The PDK used here is IHP SG13G2 with a modified .lib file: the timing, capacitance and power values were changed, while the .lef, .gds and wire RC files are unchanged. All results below are for the modified .lib, and differ from what the original PDK gives.

--- src/rtl/alu_4bit_sequencer_pkg.sv ---
// alu_seq_pkg: shared state encoding, flag bit positions and widths for the ALU sequencer
package alu_seq_pkg;
    localparam int OP_W = 4;
    localparam int D_W  = 4;

    localparam int FLAG_Z = 3;
    localparam int FLAG_C = 2;
    localparam int FLAG_V = 1;
    localparam int FLAG_P = 0;

    typedef enum logic [1:0] {
        IDLE   = 2'd0,
        SETTLE = 2'd1,
        DONE   = 2'd2
    } seq_state_t;
endpackage

--- src/rtl/alu_4bit_sequencer_if.sv ---
// alu_4bit_sequencer_if: request, ALU and result buses of the sequencer (sticky ports with ALU_SEQ_STICKY_FLAGS_EN)
interface alu_4bit_sequencer_if;
    import alu_seq_pkg::*;

    logic            in_valid;
    logic            in_ready;
    logic [OP_W-1:0] in_opcode;
    logic [D_W-1:0]  in_a;
    logic [D_W-1:0]  in_b;
    logic            in_use_acc;
    logic [D_W-1:0]  alu_a;
    logic [D_W-1:0]  alu_b;
    logic [OP_W-1:0] alu_opcode;
    logic [D_W-1:0]  alu_out;
    logic            alu_z;
    logic            alu_c;
    logic            alu_v;
    logic            alu_p;
    logic            res_valid;
    logic            res_ready;
    logic [D_W-1:0]  res_data;
    logic [3:0]      res_flags;
    logic [D_W-1:0]  acc;
    logic            busy;
`ifdef ALU_SEQ_STICKY_FLAGS_EN
    logic            sticky_clr;
    logic            sticky_c;
    logic            sticky_v;
`endif

    modport slave (
        input  in_valid, in_opcode, in_a, in_b, in_use_acc,
        input  alu_out, alu_z, alu_c, alu_v, alu_p, res_ready,
        output in_ready, alu_a, alu_b, alu_opcode,
        output res_valid, res_data, res_flags, acc, busy
`ifdef ALU_SEQ_STICKY_FLAGS_EN
        , input sticky_clr, output sticky_c, sticky_v
`endif
    );

    modport master (
        output in_valid, in_opcode, in_a, in_b, in_use_acc,
        output alu_out, alu_z, alu_c, alu_v, alu_p, res_ready,
        input  in_ready, alu_a, alu_b, alu_opcode,
        input  res_valid, res_data, res_flags, acc, busy
`ifdef ALU_SEQ_STICKY_FLAGS_EN
        , output sticky_clr, input sticky_c, sticky_v
`endif
    );
endinterface

--- src/rtl/alu_4bit_sequencer.sv ---
// alu_4bit_sequencer: holds ALU operands for SETTLE_CYCLES, captures result/flags into acc; ALU_SEQ_STICKY_FLAGS_EN adds sticky C/V
module alu_4bit_sequencer
    import alu_seq_pkg::*;
#(
    parameter int             SETTLE_CYCLES = 1,
    parameter logic [D_W-1:0] ACC_RESET     = 4'h0
) (
    input logic                  clk,
    input logic                  rst_n,
    alu_4bit_sequencer_if.slave  sif
);
    seq_state_t      state_q, state_d;
    logic [3:0]      cnt_q, cnt_d;
    logic [D_W-1:0]  a_q, a_d, b_q, b_d, data_q, data_d, acc_q, acc_d;
    logic [OP_W-1:0] op_q, op_d;
    logic [3:0]      flags_q, flags_d;
    logic            capture;

    assign capture = (state_q == SETTLE) && (cnt_q == 4'd0);

    // State and datapath registers; reset abandons any operation in flight
    always_ff @(posedge clk or negedge rst_n) begin
        if (!rst_n) begin
            state_q <= IDLE;
            cnt_q   <= '0;
            a_q     <= '0;
            b_q     <= '0;
            op_q    <= '0;
            data_q  <= '0;
            flags_q <= '0;
            acc_q   <= ACC_RESET;
        end else begin
            state_q <= state_d;
            cnt_q   <= cnt_d;
            a_q     <= a_d;
            b_q     <= b_d;
            op_q    <= op_d;
            data_q  <= data_d;
            flags_q <= flags_d;
            acc_q   <= acc_d;
        end
    end

    // Next state: accept in IDLE, count down in SETTLE, wait for downstream in DONE
    always_comb begin
        state_d = state_q;
        cnt_d   = cnt_q;
        a_d     = a_q;
        b_d     = b_q;
        op_d    = op_q;
        data_d  = data_q;
        flags_d = flags_q;
        acc_d   = acc_q;
        case (state_q)
            IDLE: if (sif.in_valid) begin
                op_d    = sif.in_opcode;
                b_d     = sif.in_b;
                a_d     = sif.in_use_acc ? acc_q : sif.in_a;
                cnt_d   = 4'(SETTLE_CYCLES - 1);
                state_d = SETTLE;
            end
            SETTLE: if (capture) begin
                data_d          = sif.alu_out;
                acc_d           = sif.alu_out;
                flags_d[FLAG_Z] = sif.alu_z;
                flags_d[FLAG_C] = sif.alu_c;
                flags_d[FLAG_V] = sif.alu_v;
                flags_d[FLAG_P] = sif.alu_p;
                state_d         = DONE;
            end else begin
                cnt_d = cnt_q - 4'd1;
            end
            DONE: state_d = sif.res_ready ? IDLE : DONE;
            default: state_d = IDLE;
        endcase
    end

    assign sif.in_ready   = state_q == IDLE;
    assign sif.res_valid  = state_q == DONE;
    assign sif.busy       = state_q != IDLE;
    assign sif.alu_a      = a_q;
    assign sif.alu_b      = b_q;
    assign sif.alu_opcode = op_q;
    assign sif.res_data   = data_q;
    assign sif.res_flags  = flags_q;
    assign sif.acc        = acc_q;

`ifdef ALU_SEQ_STICKY_FLAGS_EN
    logic sticky_c_q, sticky_v_q;

    // Sticky carry/overflow accumulate over captures; a clear on the capture cycle drops that capture
    always_ff @(posedge clk or negedge rst_n) begin
        if (!rst_n) begin
            sticky_c_q <= 1'b0;
            sticky_v_q <= 1'b0;
        end else begin
            sticky_c_q <= sif.sticky_clr ? 1'b0 : sticky_c_q | (capture & sif.alu_c);
            sticky_v_q <= sif.sticky_clr ? 1'b0 : sticky_v_q | (capture & sif.alu_v);
        end
    end

    assign sif.sticky_c = sticky_c_q;
    assign sif.sticky_v = sticky_v_q;
`endif
endmodule
--- src/flat_wrapper.sv ---
// flat-port wrapper written by rule: the top's interface ports become plain ports
module alu_4bit_sequencer_flat import alu_seq_pkg::*;
#(
    parameter int             SETTLE_CYCLES = 1,
    parameter logic [D_W-1:0] ACC_RESET     = 4'h0
)
  (clk, rst_n, sif_in_valid, sif_in_opcode, sif_in_a, sif_in_b, sif_in_use_acc, sif_alu_out, sif_alu_z, sif_alu_c, sif_alu_v, sif_alu_p, sif_res_ready, sif_in_ready, sif_alu_a, sif_alu_b, sif_alu_opcode, sif_res_valid, sif_res_data, sif_res_flags, sif_acc, sif_busy);
  alu_4bit_sequencer_if sif_i ();
  input logic clk;
  input logic rst_n;
  input wire logic [$bits(sif_i.in_valid)-1:0] sif_in_valid;
  input wire logic [$bits(sif_i.in_opcode)-1:0] sif_in_opcode;
  input wire logic [$bits(sif_i.in_a)-1:0] sif_in_a;
  input wire logic [$bits(sif_i.in_b)-1:0] sif_in_b;
  input wire logic [$bits(sif_i.in_use_acc)-1:0] sif_in_use_acc;
  input wire logic [$bits(sif_i.alu_out)-1:0] sif_alu_out;
  input wire logic [$bits(sif_i.alu_z)-1:0] sif_alu_z;
  input wire logic [$bits(sif_i.alu_c)-1:0] sif_alu_c;
  input wire logic [$bits(sif_i.alu_v)-1:0] sif_alu_v;
  input wire logic [$bits(sif_i.alu_p)-1:0] sif_alu_p;
  input wire logic [$bits(sif_i.res_ready)-1:0] sif_res_ready;
  output wire logic [$bits(sif_i.in_ready)-1:0] sif_in_ready;
  output wire logic [$bits(sif_i.alu_a)-1:0] sif_alu_a;
  output wire logic [$bits(sif_i.alu_b)-1:0] sif_alu_b;
  output wire logic [$bits(sif_i.alu_opcode)-1:0] sif_alu_opcode;
  output wire logic [$bits(sif_i.res_valid)-1:0] sif_res_valid;
  output wire logic [$bits(sif_i.res_data)-1:0] sif_res_data;
  output wire logic [$bits(sif_i.res_flags)-1:0] sif_res_flags;
  output wire logic [$bits(sif_i.acc)-1:0] sif_acc;
  output wire logic [$bits(sif_i.busy)-1:0] sif_busy;
  assign sif_i.in_valid = sif_in_valid;
  assign sif_i.in_opcode = sif_in_opcode;
  assign sif_i.in_a = sif_in_a;
  assign sif_i.in_b = sif_in_b;
  assign sif_i.in_use_acc = sif_in_use_acc;
  assign sif_i.alu_out = sif_alu_out;
  assign sif_i.alu_z = sif_alu_z;
  assign sif_i.alu_c = sif_alu_c;
  assign sif_i.alu_v = sif_alu_v;
  assign sif_i.alu_p = sif_alu_p;
  assign sif_i.res_ready = sif_res_ready;
  assign sif_in_ready = sif_i.in_ready;
  assign sif_alu_a = sif_i.alu_a;
  assign sif_alu_b = sif_i.alu_b;
  assign sif_alu_opcode = sif_i.alu_opcode;
  assign sif_res_valid = sif_i.res_valid;
  assign sif_res_data = sif_i.res_data;
  assign sif_res_flags = sif_i.res_flags;
  assign sif_acc = sif_i.acc;
  assign sif_busy = sif_i.busy;
  alu_4bit_sequencer #(.SETTLE_CYCLES(SETTLE_CYCLES), .ACC_RESET(ACC_RESET)) u_core (.clk(clk), .rst_n(rst_n), .sif(sif_i));
endmodule
--- config.mk ---
export PLATFORM = ihp-sg13g2
export DESIGN_NAME = alu_4bit_sequencer_flat
export DESIGN_NICKNAME = d
export VERILOG_FILES = /design/src/rtl/alu_4bit_sequencer_pkg.sv /design/src/rtl/alu_4bit_sequencer_if.sv /design/src/rtl/alu_4bit_sequencer.sv /design/src/flat_wrapper.sv
export SDC_FILE = /design/constraint.sdc
export NUM_CORES = 1
export LEC_CHECK = 0
export BUFFER_PORTS_ARGS = -buffer_cell sg13g2_buf_2
export CORE_MARGIN = 20
export CORE_UTILIZATION = 45
export CTS_CLUSTER_SIZE = 4
export DETAILED_ROUTE_END_ITERATION = 10
export LIB_FILES = /design/modified/sg13g2_stdcell_typ_1p20V_25C.lib
export PLACE_DENSITY = 0.76
export SETUP_SLACK_MARGIN = 0.4
export SLEW_MARGIN = 20
export SYNTH_ARGS = -nofsm -noshare
export SYNTH_HDL_FRONTEND = slang
export SYNTH_SLANG_ARGS = --single-unit
export TNS_END_PERCENT = 20
--- constraint.sdc ---
create_clock -name clk -period 0.87 [get_ports clk]
set_input_delay 0.0435 -clock clk [delete_from_list [all_inputs] [get_ports clk]]
set_output_delay 0.0435 -clock clk [all_outputs]
set_load 0.01 [all_outputs]
--- ihp-sg13g2_excerpts/config.mk ---
# Excerpt of ihp-sg13g2/config.mk
# A value set with ?= is a default, which the design's own settings replace.
export DONT_USE_CELLS += \
sg13g2_lgcp_1 \
sg13g2_sighold \
sg13g2_slgcp_1 \
sg13g2_dfrbp_2
export MIN_ROUTING_LAYER    ?= Metal2
export MAX_ROUTING_LAYER    ?= Metal5
--- ihp-sg13g2_excerpts/tech.lef ---
# Excerpt of ihp-sg13g2/lef/sg13g2_tech.lef
LAYER Metal1
  TYPE ROUTING ;
  DIRECTION HORIZONTAL ;
  PITCH 0.42 ;
  WIDTH 0.16 ;
END Metal1
LAYER Metal2
  TYPE ROUTING ;
  DIRECTION VERTICAL ;
  PITCH 0.48 ;
  WIDTH 0.20 ;
END Metal2
LAYER Metal3
  TYPE ROUTING ;
  DIRECTION HORIZONTAL ;
  PITCH 0.42 ;
  WIDTH 0.20 ;
END Metal3
LAYER Metal4
  TYPE ROUTING ;
  DIRECTION VERTICAL ;
  PITCH 0.48 ;
  WIDTH 0.20 ;
END Metal4
LAYER Metal5
  TYPE ROUTING ;
  DIRECTION HORIZONTAL ;
  PITCH 0.42 ;
  WIDTH 0.20 ;
END Metal5
# Excerpt of ihp-sg13g2/lef/sg13g2_stdcell.lef
SITE CoreSite
  CLASS CORE ;
  SIZE 0.48 BY 3.78 ;
END CoreSite
--- ihp-sg13g2_excerpts/setRC.tcl ---
# Excerpt of ihp-sg13g2/setRC.tcl
# Resistance in kohm and capacitance in pF, per um of wire. Final timing uses extracted values instead.
set_layer_rc -layer Metal2 -resistance 2.53519E-03 -capacitance 1.69121E-04
set_layer_rc -layer Metal3 -resistance 1.54329E-03 -capacitance 1.82832E-04
set_layer_rc -layer Metal4 -resistance 6.31424E-04 -capacitance 1.66454E-04
set_layer_rc -layer Metal5 -resistance 6.84051E-04 -capacitance 8.57431E-05
set_wire_rc -signal -resistance 2.07259E-03 -capacitance 1.73072E-04
set_wire_rc -clock -resistance 2.48603E-03 -capacitance 1.44812E-04
--- ihp-sg13g2_excerpts/modified/cells.lib ---
/* modified .lib: these are not the original PDK's values */
/* Excerpt of the modified library that the flow read. It holds, for a selection of cell families,
   the type with the most total area after synthesis (run 1). Some cells of the worst setup path
   after layout (run 1) are included. Delay tables are given for some arcs of that path, cut to the
   rows and columns near its slews and loads. Of an arc's conditions, only those that set its delay
   on the path are kept. Further tables are examples, with their first few index points only. Other
   cells, attributes and tables are omitted. */
/* /design/modified/sg13g2_stdcell_typ_1p20V_25C.lib (modified) */
library (sg13g2_stdcell_typ_1p20V_25C) {
  delay_model : table_lookup;
  capacitive_load_unit (1,pf);
  leakage_power_unit : "1pW";
  time_unit : "1ns";
  voltage_unit : "1V";
  nom_voltage : 1.2;
  power_lut_template (POWER_7x7ds1) {
    variable_1 : input_transition_time;
    variable_2 : total_output_net_capacitance;
  }
  lu_table_template (TIMING_DELAY_7x7ds1) {
    variable_1 : input_net_transition;
    variable_2 : total_output_net_capacitance;
  }
  power_lut_template (passive_POWER_7x1ds1) {
    variable_1 : input_transition_time;
  }
  cell (sg13g2_a21oi_1) {
    area : 9.072;
    cell_leakage_power : 44.646;
    pin (Y) {
      direction : "output";
      function : "!((A1*A2)+B1)";
      max_capacitance : 0.3;
      timing () {
        related_pin : "A1";
        timing_sense : negative_unate;
        timing_type : combinational;
        cell_rise (TIMING_DELAY_7x7ds1) {
          index_1 ("0.0186, 0.0966, 0.174");
          index_2 ("0.001, 0.0234");
          values ( \
            "0.0436265, 0.166194", \
            "0.0675625, 0.196381", \
            "0.080665, 0.22176" \
          );
        }
      }
    }
    pin (A1) {
      direction : "input";
      capacitance : 0.00343587;
    }
    pin (A2) {
      direction : "input";
      capacitance : 0.00347642;
    }
    pin (B1) {
      direction : "input";
      capacitance : 0.00328125;
    }
  }
  cell (sg13g2_and3_1) {
    area : 12.7008;
    cell_leakage_power : 52.7983;
    pin (X) {
      direction : "output";
      function : "(A*B*C)";
      max_capacitance : 0.3;
      timing () {
        related_pin : "A";
        timing_sense : positive_unate;
        timing_type : combinational;
        cell_rise (TIMING_DELAY_7x7ds1) {
          index_1 ("0.0186, 0.0966");
          index_2 ("0.001, 0.0234, 0.039");
          values ( \
            "0.0620313, 0.114201, 0.144535", \
            "0.083973, 0.136494, 0.167028" \
          );
        }
      }
    }
    pin (A) {
      direction : "input";
      capacitance : 0.00329644;
    }
    pin (B) {
      direction : "input";
      capacitance : 0.00326873;
    }
    pin (C) {
      direction : "input";
      capacitance : 0.00327922;
    }
  }
  cell (sg13g2_buf_8) {
    area : 23.5872;
    cell_leakage_power : 353.272;
    pin (X) {
      direction : "output";
      function : "A";
      max_capacitance : 2.4;
      timing () {
        related_pin : "A";
        timing_sense : positive_unate;
        timing_type : combinational;
        cell_fall (TIMING_DELAY_7x7ds1) {
          index_1 ("0.0186, 0.0966, 0.174");
          index_2 ("0.001, 0.1872");
          values ( \
            "0.0523239, 0.106725", \
            "0.0831643, 0.138569", \
            "0.103698, 0.160899" \
          );
        }
      }
      internal_power () {
        related_pin : "A";
        rise_power (POWER_7x7ds1) {
          index_1 ("0.0186, 0.0966, 0.174");
          index_2 ("0.001, 0.1872");
          values ( \
            "0.0210364, 0.0234423", \
            "0.020622, 0.0222868", \
            "0.020881, 0.0219384" \
          );
        }
      }
    }
    pin (A) {
      direction : "input";
      capacitance : 0.00925104;
    }
  }
  cell (sg13g2_dfrbpq_1) {
    area : 48.9888;
    cell_leakage_power : 188.891;
    pin (Q) {
      direction : "output";
      function : "IQ";
      max_capacitance : 0.3;
    }
    pin (CLK) {
      direction : "input";
      capacitance : 0.00393295;
      internal_power () {
        rise_power (passive_POWER_7x1ds1) {
          index_1 ("0.0186, 0.0966, 0.174");
          values ( \
            "0.00850604, 0.00820859, 0.00822891" \
          );
        }
      }
    }
    pin (D) {
      direction : "input";
      capacitance : 0.00201586;
    }
    pin (RESET_B) {
      direction : "input";
      capacitance : 0.00722306;
    }
    ff (IQ,IQN) {
      clear : "RESET_B'";
      clocked_on : "CLK";
      next_state : "D";
    }
  }
  cell (sg13g2_dfrbpq_2) {
    area : 50.8032;
    pin (Q) {
      direction : "output";
      function : "IQ";
      max_capacitance : 0.6;
      timing () {
        related_pin : "CLK";
        timing_sense : non_unate;
        timing_type : rising_edge;
        cell_fall (TIMING_DELAY_7x7ds1) {
          index_1 ("0.0186, 0.0966, 0.174");
          index_2 ("0.001, 0.0468");
          values ( \
            "0.158456, 0.217711", \
            "0.194154, 0.25334", \
            "0.218204, 0.277385" \
          );
        }
      }
    }
    pin (CLK) {
      direction : "input";
      capacitance : 0.00394627;
    }
    pin (D) {
      direction : "input";
      capacitance : 0.00202106;
    }
    pin (RESET_B) {
      direction : "input";
      capacitance : 0.00728562;
    }
    ff (IQ,IQN) {
      clear : "RESET_B'";
      clocked_on : "CLK";
      next_state : "D";
    }
  }
  cell (sg13g2_inv_4) {
    area : 10.8864;
    cell_leakage_power : 105.794;
    pin (Y) {
      direction : "output";
      function : "!(A)";
      max_capacitance : 1.2;
      timing () {
        related_pin : "A";
        timing_sense : negative_unate;
        timing_type : combinational;
        cell_rise (TIMING_DELAY_7x7ds1) {
          index_1 ("0.0186, 0.0966");
          index_2 ("0.001, 0.0936");
          values ( \
            "0.0145377, 0.0734364", \
            "0.0270274, 0.110337" \
          );
        }
      }
    }
    pin (A) {
      direction : "input";
      capacitance : 0.0132409;
    }
  }
  cell (sg13g2_mux2_1) {
    area : 18.144;
    cell_leakage_power : 123.169;
    pin (X) {
      direction : "output";
      function : "(!S*A0)+(S*A1)";
      max_capacitance : 0.3;
      timing () {
        related_pin : "S";
        timing_sense : negative_unate;
        timing_type : combinational;
        when : "(A0 * !A1)";
        cell_rise (TIMING_DELAY_7x7ds1) {
          index_1 ("0.0186, 0.0966");
          index_2 ("0.001, 0.0234");
          values ( \
            "0.0959165, 0.153387", \
            "0.123556, 0.181113" \
          );
        }
      }
      internal_power () {
        related_pin : "S";
        rise_power (POWER_7x7ds1) {
          index_1 ("0.0186, 0.0966");
          index_2 ("0.001, 0.0234, 0.039");
          values ( \
            "0.00798756, 0.00832249, 0.00834669", \
            "0.00790718, 0.00822512, 0.00827651" \
          );
        }
      }
    }
    pin (A0) {
      direction : "input";
      capacitance : 0.00314202;
    }
    pin (A1) {
      direction : "input";
      capacitance : 0.00325961;
    }
    pin (S) {
      direction : "input";
      capacitance : 0.00570685;
    }
  }
  cell (sg13g2_nand2_2) {
    area : 10.8864;
    pin (Y) {
      direction : "output";
      function : "!(A*B)";
      max_capacitance : 0.6;
      timing () {
        related_pin : "A";
        timing_sense : negative_unate;
        timing_type : combinational;
        cell_fall (TIMING_DELAY_7x7ds1) {
          index_1 ("0.0186, 0.0966, 0.174");
          index_2 ("0.001, 0.0468");
          values ( \
            "0.0158226, 0.0732376", \
            "0.0277386, 0.0968345", \
            "0.0344619, 0.117331" \
          );
        }
      }
    }
    pin (A) {
      direction : "input";
      capacitance : 0.00821968;
    }
    pin (B) {
      direction : "input";
      capacitance : 0.0083983;
    }
  }
  cell (sg13g2_nand3_1) {
    area : 9.072;
    cell_leakage_power : 31.3865;
    pin (Y) {
      direction : "output";
      function : "!(A*B*C)";
      max_capacitance : 0.3;
    }
    pin (A) {
      direction : "input";
      capacitance : 0.00423326;
    }
    pin (B) {
      direction : "input";
      capacitance : 0.00442395;
    }
    pin (C) {
      direction : "input";
      capacitance : 0.00437938;
    }
  }
  cell (sg13g2_nor2_1) {
    area : 7.2576;
    cell_leakage_power : 33.1694;
    pin (Y) {
      direction : "output";
      function : "!(A+B)";
      max_capacitance : 0.3;
      timing () {
        related_pin : "A";
        timing_sense : negative_unate;
        timing_type : combinational;
        cell_rise (TIMING_DELAY_7x7ds1) {
          index_1 ("0.0186, 0.0966");
          index_2 ("0.001, 0.0234");
          values ( \
            "0.0276856, 0.114125", \
            "0.043303, 0.134666" \
          );
        }
      }
    }
    pin (A) {
      direction : "input";
      capacitance : 0.00395288;
    }
    pin (B) {
      direction : "input";
      capacitance : 0.00379478;
    }
  }
  cell (sg13g2_o21ai_1) {
    area : 9.072;
    cell_leakage_power : 91.1808;
    pin (Y) {
      direction : "output";
      function : "!((A1+A2)*B1)";
      max_capacitance : 0.3;
      timing () {
        related_pin : "A1";
        timing_sense : negative_unate;
        timing_type : combinational;
        cell_rise (TIMING_DELAY_7x7ds1) {
          index_1 ("0.0186, 0.0966, 0.174");
          index_2 ("0.001, 0.0234, 0.039");
          values ( \
            "0.0380997, 0.127467, 0.188661", \
            "0.0543485, 0.145938, 0.207293", \
            "0.0649139, 0.161746, 0.223325" \
          );
        }
      }
    }
    pin (A1) {
      direction : "input";
      capacitance : 0.00414701;
    }
    pin (A2) {
      direction : "input";
      capacitance : 0.00410894;
    }
    pin (B1) {
      direction : "input";
      capacitance : 0.00394784;
    }
  }
  cell (sg13g2_or2_1) {
    area : 9.072;
    cell_leakage_power : 62.0433;
    pin (X) {
      direction : "output";
      function : "(A+B)";
      max_capacitance : 0.3;
    }
    pin (A) {
      direction : "input";
      capacitance : 0.0029625;
    }
    pin (B) {
      direction : "input";
      capacitance : 0.00275654;
    }
  }
  cell (sg13g2_or2_2) {
    area : 10.8864;
    pin (X) {
      direction : "output";
      function : "(A+B)";
      max_capacitance : 0.6;
      timing () {
        related_pin : "B";
        timing_sense : positive_unate;
        timing_type : combinational;
        cell_fall (TIMING_DELAY_7x7ds1) {
          index_1 ("0.0186, 0.0966, 0.174");
          index_2 ("0.001, 0.0468");
          values ( \
            "0.105089, 0.17736", \
            "0.136674, 0.209171", \
            "0.162394, 0.236193" \
          );
        }
      }
    }
    pin (A) {
      direction : "input";
      capacitance : 0.00294731;
    }
    pin (B) {
      direction : "input";
      capacitance : 0.00274036;
    }
  }
}
(results with the modified .lib)
# Cells and area after synthesis (run 1), for the excerpt's cell types
[synth_cells_by_type]
columns = ["lib_cell", "count", "area_um2"]
rows = [
  ["dfrbpq_1", 26, 1273.7],
  ["mux2_1", 21, 381.0],
  ["buf_8", 3, 70.8],
  ["nand3_1", 5, 45.4],
  ["o21ai_1", 5, 45.4],
  ["nand2_2", 2, 21.8],
  ["nor2_1", 3, 21.8],
  ["or2_1", 2, 18.1],
  ["and3_1", 1, 12.7],
  ["inv_4", 1, 10.9],
  ["or2_2", 1, 10.9],
  ["a21oi_1", 1, 9.1],
  ["other types (9)", 15, 163.3],
  ["all cells", 86, 2084.7],
]

# Slew, load and delay along the final worst setup path (run 1)
# Loads are pin plus wire capacitance. Wire resistance can move a delay away from a plain table lookup.
[layout_launch]
path_kind = "reg2reg"
launch_clk_at_ns = 0.1757
[layout_arcs]
columns = ["lib_cell", "arc", "edge_in_out", "wire_delay_in_ns", "input_transition_ns", "fanout", "output_load_pF", "cell_delay_ns", "out_arrival_ns"]
rows = [
  ["dfrbpq_2", "CLK->Q", "rise->fall", 0.0000, 0.0760, 3, 0.0104, 0.1968, 0.3725],
  ["or2_2", "B->X", "fall->fall", 0.0001, 0.0281, 2, 0.0196, 0.1381, 0.5107],
  ["inv_4", "A->Y", "fall->rise", 0.0003, 0.0517, 2, 0.0124, 0.0283, 0.5394],
  ["nand2_2", "A->Y", "rise->fall", 0.0001, 0.0221, 3, 0.0209, 0.0413, 0.5808],
  ["buf_8", "A->X", "fall->fall", 0.0004, 0.0410, 7, 0.0469, 0.0745, 0.6557],
  ["mux2_1", "S->X", "fall->rise", 0.0001, 0.0269, 1, 0.0076, 0.1158, 0.7716],
]
[layout_path_end]
arrival_ns = 0.7717
required_time_ns = 0.9354
slack_ns = 0.1637

(results with the modified .lib)
==> metrics.sh, run 1 <==
SETUP.WORST_PATH.START_CLASS='flop'
DRT.ANTENNA.VIOLATING_NETS=0
FIRST_GLOBAL_VIAS=909
TOTAL_LEAKAGE_POWER_nW=64.54
DETAILROUTE.WIRELENGTH.METAL4_UM=0
DPL.HPWL_UM=3381
CTSROOTBUFFERMASTER='buf_2'
PLACED_AREA_UM2=2551
PERIOD_SHARE_PCT=81.18
MIN_PERIOD_NS=0.7063
CRITICAL_PATH.MAX_FANOUT=7
DETAIL_ROUTE.WIRELENGTH_UM=4263
METAL2_WIRELENGTH_UM=2409
YS.WARNINGS.COUNT=1
YOSYS_REGISTER_BITS=26
CLK-INSERTION-DELAY-LATE_NS=0.18
ROUTED_LENGTH_PER_PLACED_INSTANCE_UM=27.15
DESIGN.DIE.AREA_UM2=11680
MAX_SLEW.WORST_PIN.SLEW_NS=0.1430
SYNTH-SEQ-AREA-SHARE_PCT=61.10
PLACEMENT.SETUP.WORST_SLACK_NS=0.07867
CLOCK_TREE_FROM_TRITONCTS='done'
GLOBAL_ROUTE_WIRE_LENGTH_BEFORE_REPAIR_UM=6192
FINALINSTANCEAREA_UM2=2769
WL_METAL3_UM=1854
PLACER_CONGESTION=0.5695
CLKTRANSATPATHREGS_NS=0.08
FMAX_MHz=1416
SYNTHESIZED_INSTANCE_COUNT=86
ANTENNA-DIODE-COUNT=0
GLOBAL_ROUTE.USAGE.TOTAL_PCT=4.919
TIMING.HOLD.WORST.CLASS='input pin to flop'
ARRIVAL_NS=0.77
FIN_WORST_SKEW_NS=0.005258
DRV_CAP=0
RUN_STATUS='finished, final reports clean'
FLOORPLAN.CORE_AREA_UM2=4349
GRT_SETUP_UNREPAIRED='true'
YS_TYPES=21
DIEHEIGHT_UM=108.1
CORE.ROWCOUNT=17
N_TAP_CELL=0
HOLD_VIOL_FINAL=0
NNETSFINAL=182
FANOUT_VIOLATIONS=0
SYNTH_NETS=111
HOLD-WORST-SLACK_NS=0.02089
CLOCK_TREE.BUFFER_DEPTH=2
LAYOUT-DRIVE-GT1-SHARE_PCT=52.23
CRITPATHREQUIREDTIME_NS=0.94
VIAS_PER_CELL=5.369
CELLPOWERDENSITY_nW_PER_UM2=1347
DRT_DRC_VIOLATIONS_LEFT=0
CTSHTREEMAXLEVEL=2
RELSLEWSLACK_PCT=94.30
NUM_VIAS=843
MAX-VDD-IR-DROP_V=0.01052
SYNTH_AREA_PER_CELL_UM2=24.24
WORSTSETUPENDPOINTTYPE='flop'
INITIALDRTVIOLATIONCOUNT=39
GRT_START_MAX_NET_PINS=9
DIE_WIDTH_UM=108.1
NETLIST_AREA_UM2=2085
TIMING.FINAL.MAX_SLEW_VIOLATIONS=0
SETUP_VIOL=0
AREA_DELTA_SYNTH_FINAL_PCT=32.81
ANTENNA_VIOLATIONS_BEFORE_REPAIR=0
TRITONCTS_BUFFER_COUNT=5
SETUP_TOTAL_NEGATIVE_SLACK_NS=0
IO_BUFFERS=51
COUNT_OF_CLOCK_TREE_SINKS=26
FLOORPLAN.INITIALDENSITY_PCT=47.93
GRT_OVERFLOW_TOTAL=0
FIN_WS_NS=0.1637
DRTPASS1ITERATIONS=3
SETUP.WORST_PATH.CLASS='flop to flop'
NUMBER_OF_PRIMARY_I_O_PINS=52
[metrics by stage]
| stage | instances | power, mW | util, % |
|---|---|---|---|
| final | 157 | 3.730 | 63.66 |
| after CTS | 151 | 3.734 | 61.87 |
| after global routing | 157 | 3.938 | 63.66 |
| after global placement | 139 | 3.255 | 58.66 |
| after floorplan | 86 | 2.802 | - |
| after detailed placement | 139 | 3.287 | 58.66 |
[cell families (layout without fill, tap and decap cells)]
group,count (synthesis),in the layout,synth area share [%]
mux,24,24,21.15
simple gates,21,21,9.574
buf+inv,9,80,5.570
compound gates,6,6,2.611
flops,26,26,61.10
[metal layers]
| metal | GRT usage, % | part of all wire [%] |
|---|---|---|
| Metal2 | 12.57 | 57 |
| Metal3 | 7.738 | 43 |
| Metal4 | 0 | 0 |
| Metal5 | 0 | 0 |
[worst max-delay path: stages (launching register included)]
cell	delay [ns]
dfrbpq_2	0.20
or2_2	0.14
inv_4	0.03
nand2_2	0.04
buf_8	0.07
mux2_1	0.12
[power by group]
group	total [mW]	internal, mW	switching [mW]
logic	1.36	0.677	0.687
clock network	0.405	0.114	0.291
registers	1.96	1.77	0.190
[state kept, by name, indices dropped and copies added, names as in the netlist]
| name | cells |
|---|---|
| u_core.cnt_q | 4 |
| u_core.sif.res_data | 4 |
| u_core.sif.res_flags | 4 |
| u_core.sif.alu_b | 4 |
| u_core.state_q | 2 |
| u_core.sif.alu_a | 4 |
| u_core.sif.alu_opcode | 4 |
[final cells by class]
| type | count | area [µm²] |
|---|---|---|
| fill | 220 | 1580 |
| sequential | 26 | 1283 |
| multi-input combinational | 51 | 713.1 |
| timing repair buffer | 71 | 682.2 |
| clock buffer | 7 | 74.39 |
| inverter | 2 | 16.33 |
[what timing repair did]
item                                    CTS  global route
setup buffers                             5             5
hold buffers                              0             1
hold endpoints to repair                  0             1
endpoints found under the setup margin   53            53
gates resized for setup                   6             8
pin swaps                                 0             2
[worst paths after layout]
check | startpoint | endpoint | slack [ns] | cells after the start
max | u_core.state_q[0]$_DFFE_PN0P_ | u_core.sif.alu_b[2]$_DFFE_PN0P_ | 0.16 | 5
min | sif_alu_out[3] | u_core.sif.res_data[3]$_DFFE_PN0P_ | 0.02 | 2
max reg2reg | u_core.state_q[0]$_DFFE_PN0P_ | u_core.sif.alu_b[2]$_DFFE_PN0P_ | 0.16 | 5
min reg2reg | u_core.cnt_q[3]$_DFFE_PN0P_ | u_core.cnt_q[3]$_DFFE_PN0P_ | 0.29 | 1
max in group asynchronous | rst_n | u_core.sif.res_flags[2]$_DFFE_PN0P_ | 0.52 | 3
min in group asynchronous | rst_n | u_core.sif.alu_opcode[2]$_DFFE_PN0P_ | 0.09 | 1
[placed cells by master (no fill, tap or decap)]
cell	instances
buf_2	61
mux2_1	21
dfrbpq_1	21
buf_1	10
o21ai_1	5
nand3_1	5
dfrbpq_2	5
nor2_1	3
mux2_2	3
buf_4	3
buf_8	3
nor2b_2	2
nand2_2	2
or2_1	2
or2_2	1
inv_4	1
nor4_2	1
nand2b_1	1
nand2_1	1
a21oi_1	1
nand3b_1	1
inv_1	1
nand4_1	1
and3_1	1
dlygate4sd3_1	1
[cell usage after synthesis]
library cell / count / area (µm²)
nand4_1: 1 / 10.89
nor4_1: 1 / 10.89
nand2_1: 1 / 7.258
dfrbpq_1: 26 / 1274
nand3b_1: 1 / 12.70
nand2_2: 2 / 21.77
buf_8: 3 / 70.76
or2_2: 1 / 10.89
nor2b_1: 2 / 18.14
buf_1: 4 / 29.03
nor2_1: 3 / 21.77
mux2_1: 21 / 381.0
or2_1: 2 / 18.14
mux2_2: 3 / 59.88
a21oi_1: 1 / 9.072
inv_4: 1 / 10.89
o21ai_1: 5 / 45.36
nand2b_1: 1 / 9.072
and3_1: 1 / 12.70
nand3_1: 5 / 45.36
inv_1: 1 / 5.443
No activity file was read; power rests on OpenSTA's default activity.
==> run 2: changes to the inputs <==
==> constraint.sdc (replaced) <==
create_clock -name clk -period 0.8 [get_ports clk]
set_input_delay 0.04 -clock clk [delete_from_list [all_inputs] [get_ports clk]]
set_output_delay 0.04 -clock clk [all_outputs]
set_load 0.01 [all_outputs]
(results with the modified .lib)
==> run 2 against run 1 <==
  * Die area unchanged
  * Design area is 0.92% higher
  * Critical path depth unchanged
  * Sequential power is 9% higher
  * Routed wire length fell by 0.35%
  * Critical endpoint is now u_core.sif.alu_a[3]$_DFFE_PN0P_
  * Largest power group unchanged
  * Global-route usage grew 0.26 points
==> metrics.sh, run 2 (synthesis results as in run 1) <==
DESIGN.DIE.AREA_UM2=11680  # unchanged
PLACEMENT.SETUP.WORST_SLACK_NS=0.04546  # -0.03320 ns
DIE_WIDTH_UM=108.1  # unchanged
FANOUT_VIOLATIONS=0  # unchanged
ANTENNA-DIODE-COUNT=0  # unchanged
POST_LAYOUT_NONFILLER_INSTANCES=157  # unchanged
DRTPASS1ITERATIONS=4  # +1
LAYOUT.CELLS.MOST_COMMON='buf_2'
DIEHEIGHT_UM=108.1  # unchanged
TIMING.CRITICAL_PATH.SLOWEST_CELL_DELAY_NS=0.19  # about the same
NFILLCELLS=206  # -6.4%
PATH_CELLS='or2_2 -> inv_4 -> nand2_2 -> buf_4 -> mux2_1'
MULTIINPUTGATEAREA_UM2=709.4  # -0.51%
NUM_VIAS=833  # -1.2%
PERIOD_SHARE_PCT=88.47  # +7.3 points
GLOBAL_ROUTE_WIRE_LENGTH_BEFORE_REPAIR_UM=6501  # +5.0%
N_TAP_CELL=0  # unchanged
CORE.ROWCOUNT=17  # unchanged
ANTENNA_VIOLATIONS_BEFORE_REPAIR=0  # unchanged
FMAX_MHz=1413  # -0.20%
NUMBER_OF_PRIMARY_I_O_PINS=52  # unchanged
REPORT.POWER.TOTAL_mW=4.064  # +9.0%
CLKTRANSATPATHREGS_NS=0.08  # about the same
FIN_WORST_SKEW_NS=0.006083  # +0.0008256 ns
NNETSFINAL=182  # unchanged
CRITICAL_PATH.MAX_FANOUT=5  # -2
DETAIL_ROUTE.WIRELENGTH_UM=4248  # -0.35%
FIN_WS_NS=0.09226  # -0.07143 ns
GRT_SETUP_UNREPAIRED='true'
DRV_CAP=0  # unchanged
MIN_PERIOD_NS=0.7077  # +0.001434 ns
CLOCK_TREE_FROM_TRITONCTS='done'
PLACER_CONGESTION=0.5793  # +1.7%
ROUTED_LENGTH_PER_PLACED_INSTANCE_UM=27.06  # -0.35%
SETUP.WORST_PATH.START_CLASS='flop'
RELSLEWSLACK_PCT=91.11  # -3.2 points
AREA_USED_BY_SEQUENTIAL_LOGIC_IN_THE_LAYOUT_UM2=1277  # -0.42%
CRITPATHREQUIREDTIME_NS=0.86  # -0.08 ns
CTSHTREEMAXLEVEL=2  # unchanged
CLK-INSERTION-DELAY-LATE_NS=0.18  # about the same
HOLD_VIOL_FINAL=0  # unchanged
WORSTSETUPENDPOINTTYPE='flop'
CELL_INTERNAL_PWR_mW=2.790  # +8.9%
IO_BUFFERS=51  # unchanged
SETUP_VIOL=0  # unchanged
SETUP_TOTAL_NEGATIVE_SLACK_NS=0  # unchanged
VIAS_PER_CELL=5.306  # -1.2%
DRT_DRC_VIOLATIONS_LEFT=0  # unchanged
COUNT_OF_CLOCK_TREE_SINKS=26  # unchanged
DPL.HPWL_UM=3431  # +1.5%
FLOORPLAN.INITIALDENSITY_PCT=47.93  # unchanged
GLOBAL_ROUTE.USAGE.TOTAL_PCT=5.179  # +0.26 points
SWITCHING_SHARE_OF_TOTAL_POWER_PCT=31.34  # +0.051 points
MAX-VDD-IR-DROP_V=0.007920  # -25%
CLOCK_POWER_SHARE_PCT=10.8  # about the same
CLOCK_TREE.BUFFER_DEPTH=2  # unchanged
ARRIVAL_NS=0.77  # about the same
AREA_DELTA_SYNTH_FINAL_PCT=34.03
POWER.COMBINATIONAL.FRACTION_PCT=36.5  # about the same
TIMING.HOLD.WORST.CLASS='input pin to flop'
LAYOUT-DRIVE-GT1-SHARE_PCT=48.41  # -3.8 points
SETUP.WORST_PATH.CLASS='flop to flop'
DRT.ANTENNA.VIOLATING_NETS=0  # unchanged
GRT_OVERFLOW_TOTAL=0  # unchanged
NUMPLACEDINSTANCES=143  # +2.9%
CELLPOWERDENSITY_nW_PER_UM2=1455  # +8.0%
CRIT_PATH_MAX_DELAY_CELL_TYPE='dfrbpq_2'
RUN_STATUS='finished, final reports clean'
FIRST_GLOBAL_VIAS=923  # +1.5%
P_SW_mW=1.274  # +9.1%
MAX_SLEW.WORST_PIN.SLEW_NS=0.2230  # +0.07995 ns
MOST-COMMON-LAYOUT-CELLS='buf_2 (57), dfrbpq_1 (24), mux2_1 (21)'
TOTAL_LEAKAGE_POWER_nW=66.10  # +2.4%
FLOORPLAN.CORE_AREA_UM2=4349  # unchanged
TIMING.FINAL.MAX_SLEW_VIOLATIONS=0  # unchanged
CTSROOTBUFFERMASTER='buf_2'
TRITONCTS_BUFFER_COUNT=5  # unchanged
HOLD-WORST-SLACK_NS=0.01855  # -0.002345 ns
INITIALDRTVIOLATIONCOUNT=38  # -2.6%
GRT_START_MAX_NET_PINS=9  # unchanged
SEQUENTIAL_FRACTION_OF_DESIGN_POWER_PCT=52.7  # about the same
## run 2: final timing paths
kind / startpoint / to / slack [ns] / cells past startpoint
hold reg to reg: u_core.cnt_q[3]$_DFFE_PN0P_ / u_core.cnt_q[3]$_DFFE_PN0P_ / 0.29 / 1
setup reg to reg: u_core.state_q[0]$_DFFE_PN0P_ / u_core.sif.alu_a[3]$_DFFE_PN0P_ / 0.09 / 5
max in group asynchronous: rst_n / u_core.sif.res_flags[2]$_DFFE_PN0P_ / 0.44 / 2
hold / removal: sif_alu_z / u_core.sif.res_flags[3]$_DFFE_PN0P_ / 0.02 / 2
min in group asynchronous: rst_n / u_core.sif.alu_a[0]$_DFFE_PN0P_ / 0.08 / 1
setup / recovery: u_core.state_q[0]$_DFFE_PN0P_ / u_core.sif.alu_a[3]$_DFFE_PN0P_ / 0.09 / 5
## run 2: power by group through the flow
stage	registers, mW	clock network [mW]	logic [mW]
6_report	2.14	0.439	1.48
5_1_grt	2.19	0.497	1.63
4_1_cts	2.15	0.456	1.48
3_5_place_dp	2.17	0	1.42
3_3_place_gp	2.14	0	1.40
2_1_floorplan	2.23	0	0.817
## run 2: area by class of cell
cell class / instances / share of cell area (%)
Inverter: 2 / 0.5844
Sequential cell: 26 / 45.71
Timing Repair Buffer: 71 / 25.65
Multi-Input combinational cell: 51 / 25.39
Clock buffer: 7 / 2.662
## run 2: timing repair
item | in CTS | in global routing
endpoints found under the setup margin | 53 | 53
setup buffers | 2 | 0
resized for setup | 6 | 4
hold buffers | 1 | 4
pin swaps | 0 | 1
hold endpoints to repair | 1 | 4
## run 2: critical path, delay by kind of cell, from the launching register on
kind | cells | cell delay (ns)
DFF | 1 | 0.19
and+or+nand+nor | 2 | 0.19
buffers and inverters | 2 | 0.11
muxes | 1 | 0.11
## run 2: metal layers
metal   GRT usage, %  up-vias  wire [µm]  share of wire (%)
Metal5             0        -          0                  0
Metal4             0        0         27               0.64
Metal3         7.798        4       1849                 44
Metal2         13.71      371       2371                 56
Metal1             -      458          -                  -
## run 2: stage by stage
stage | util (%) | cell area (µm²)
6_report | 64.25 | 2794
5_1_grt | 64.25 | 2794
4_1_cts | 62.24 | 2707
3_5_place_dp | 58.91 | 2562
3_3_place_gp | 58.91 | 2562
2_1_floorplan | - | 2085
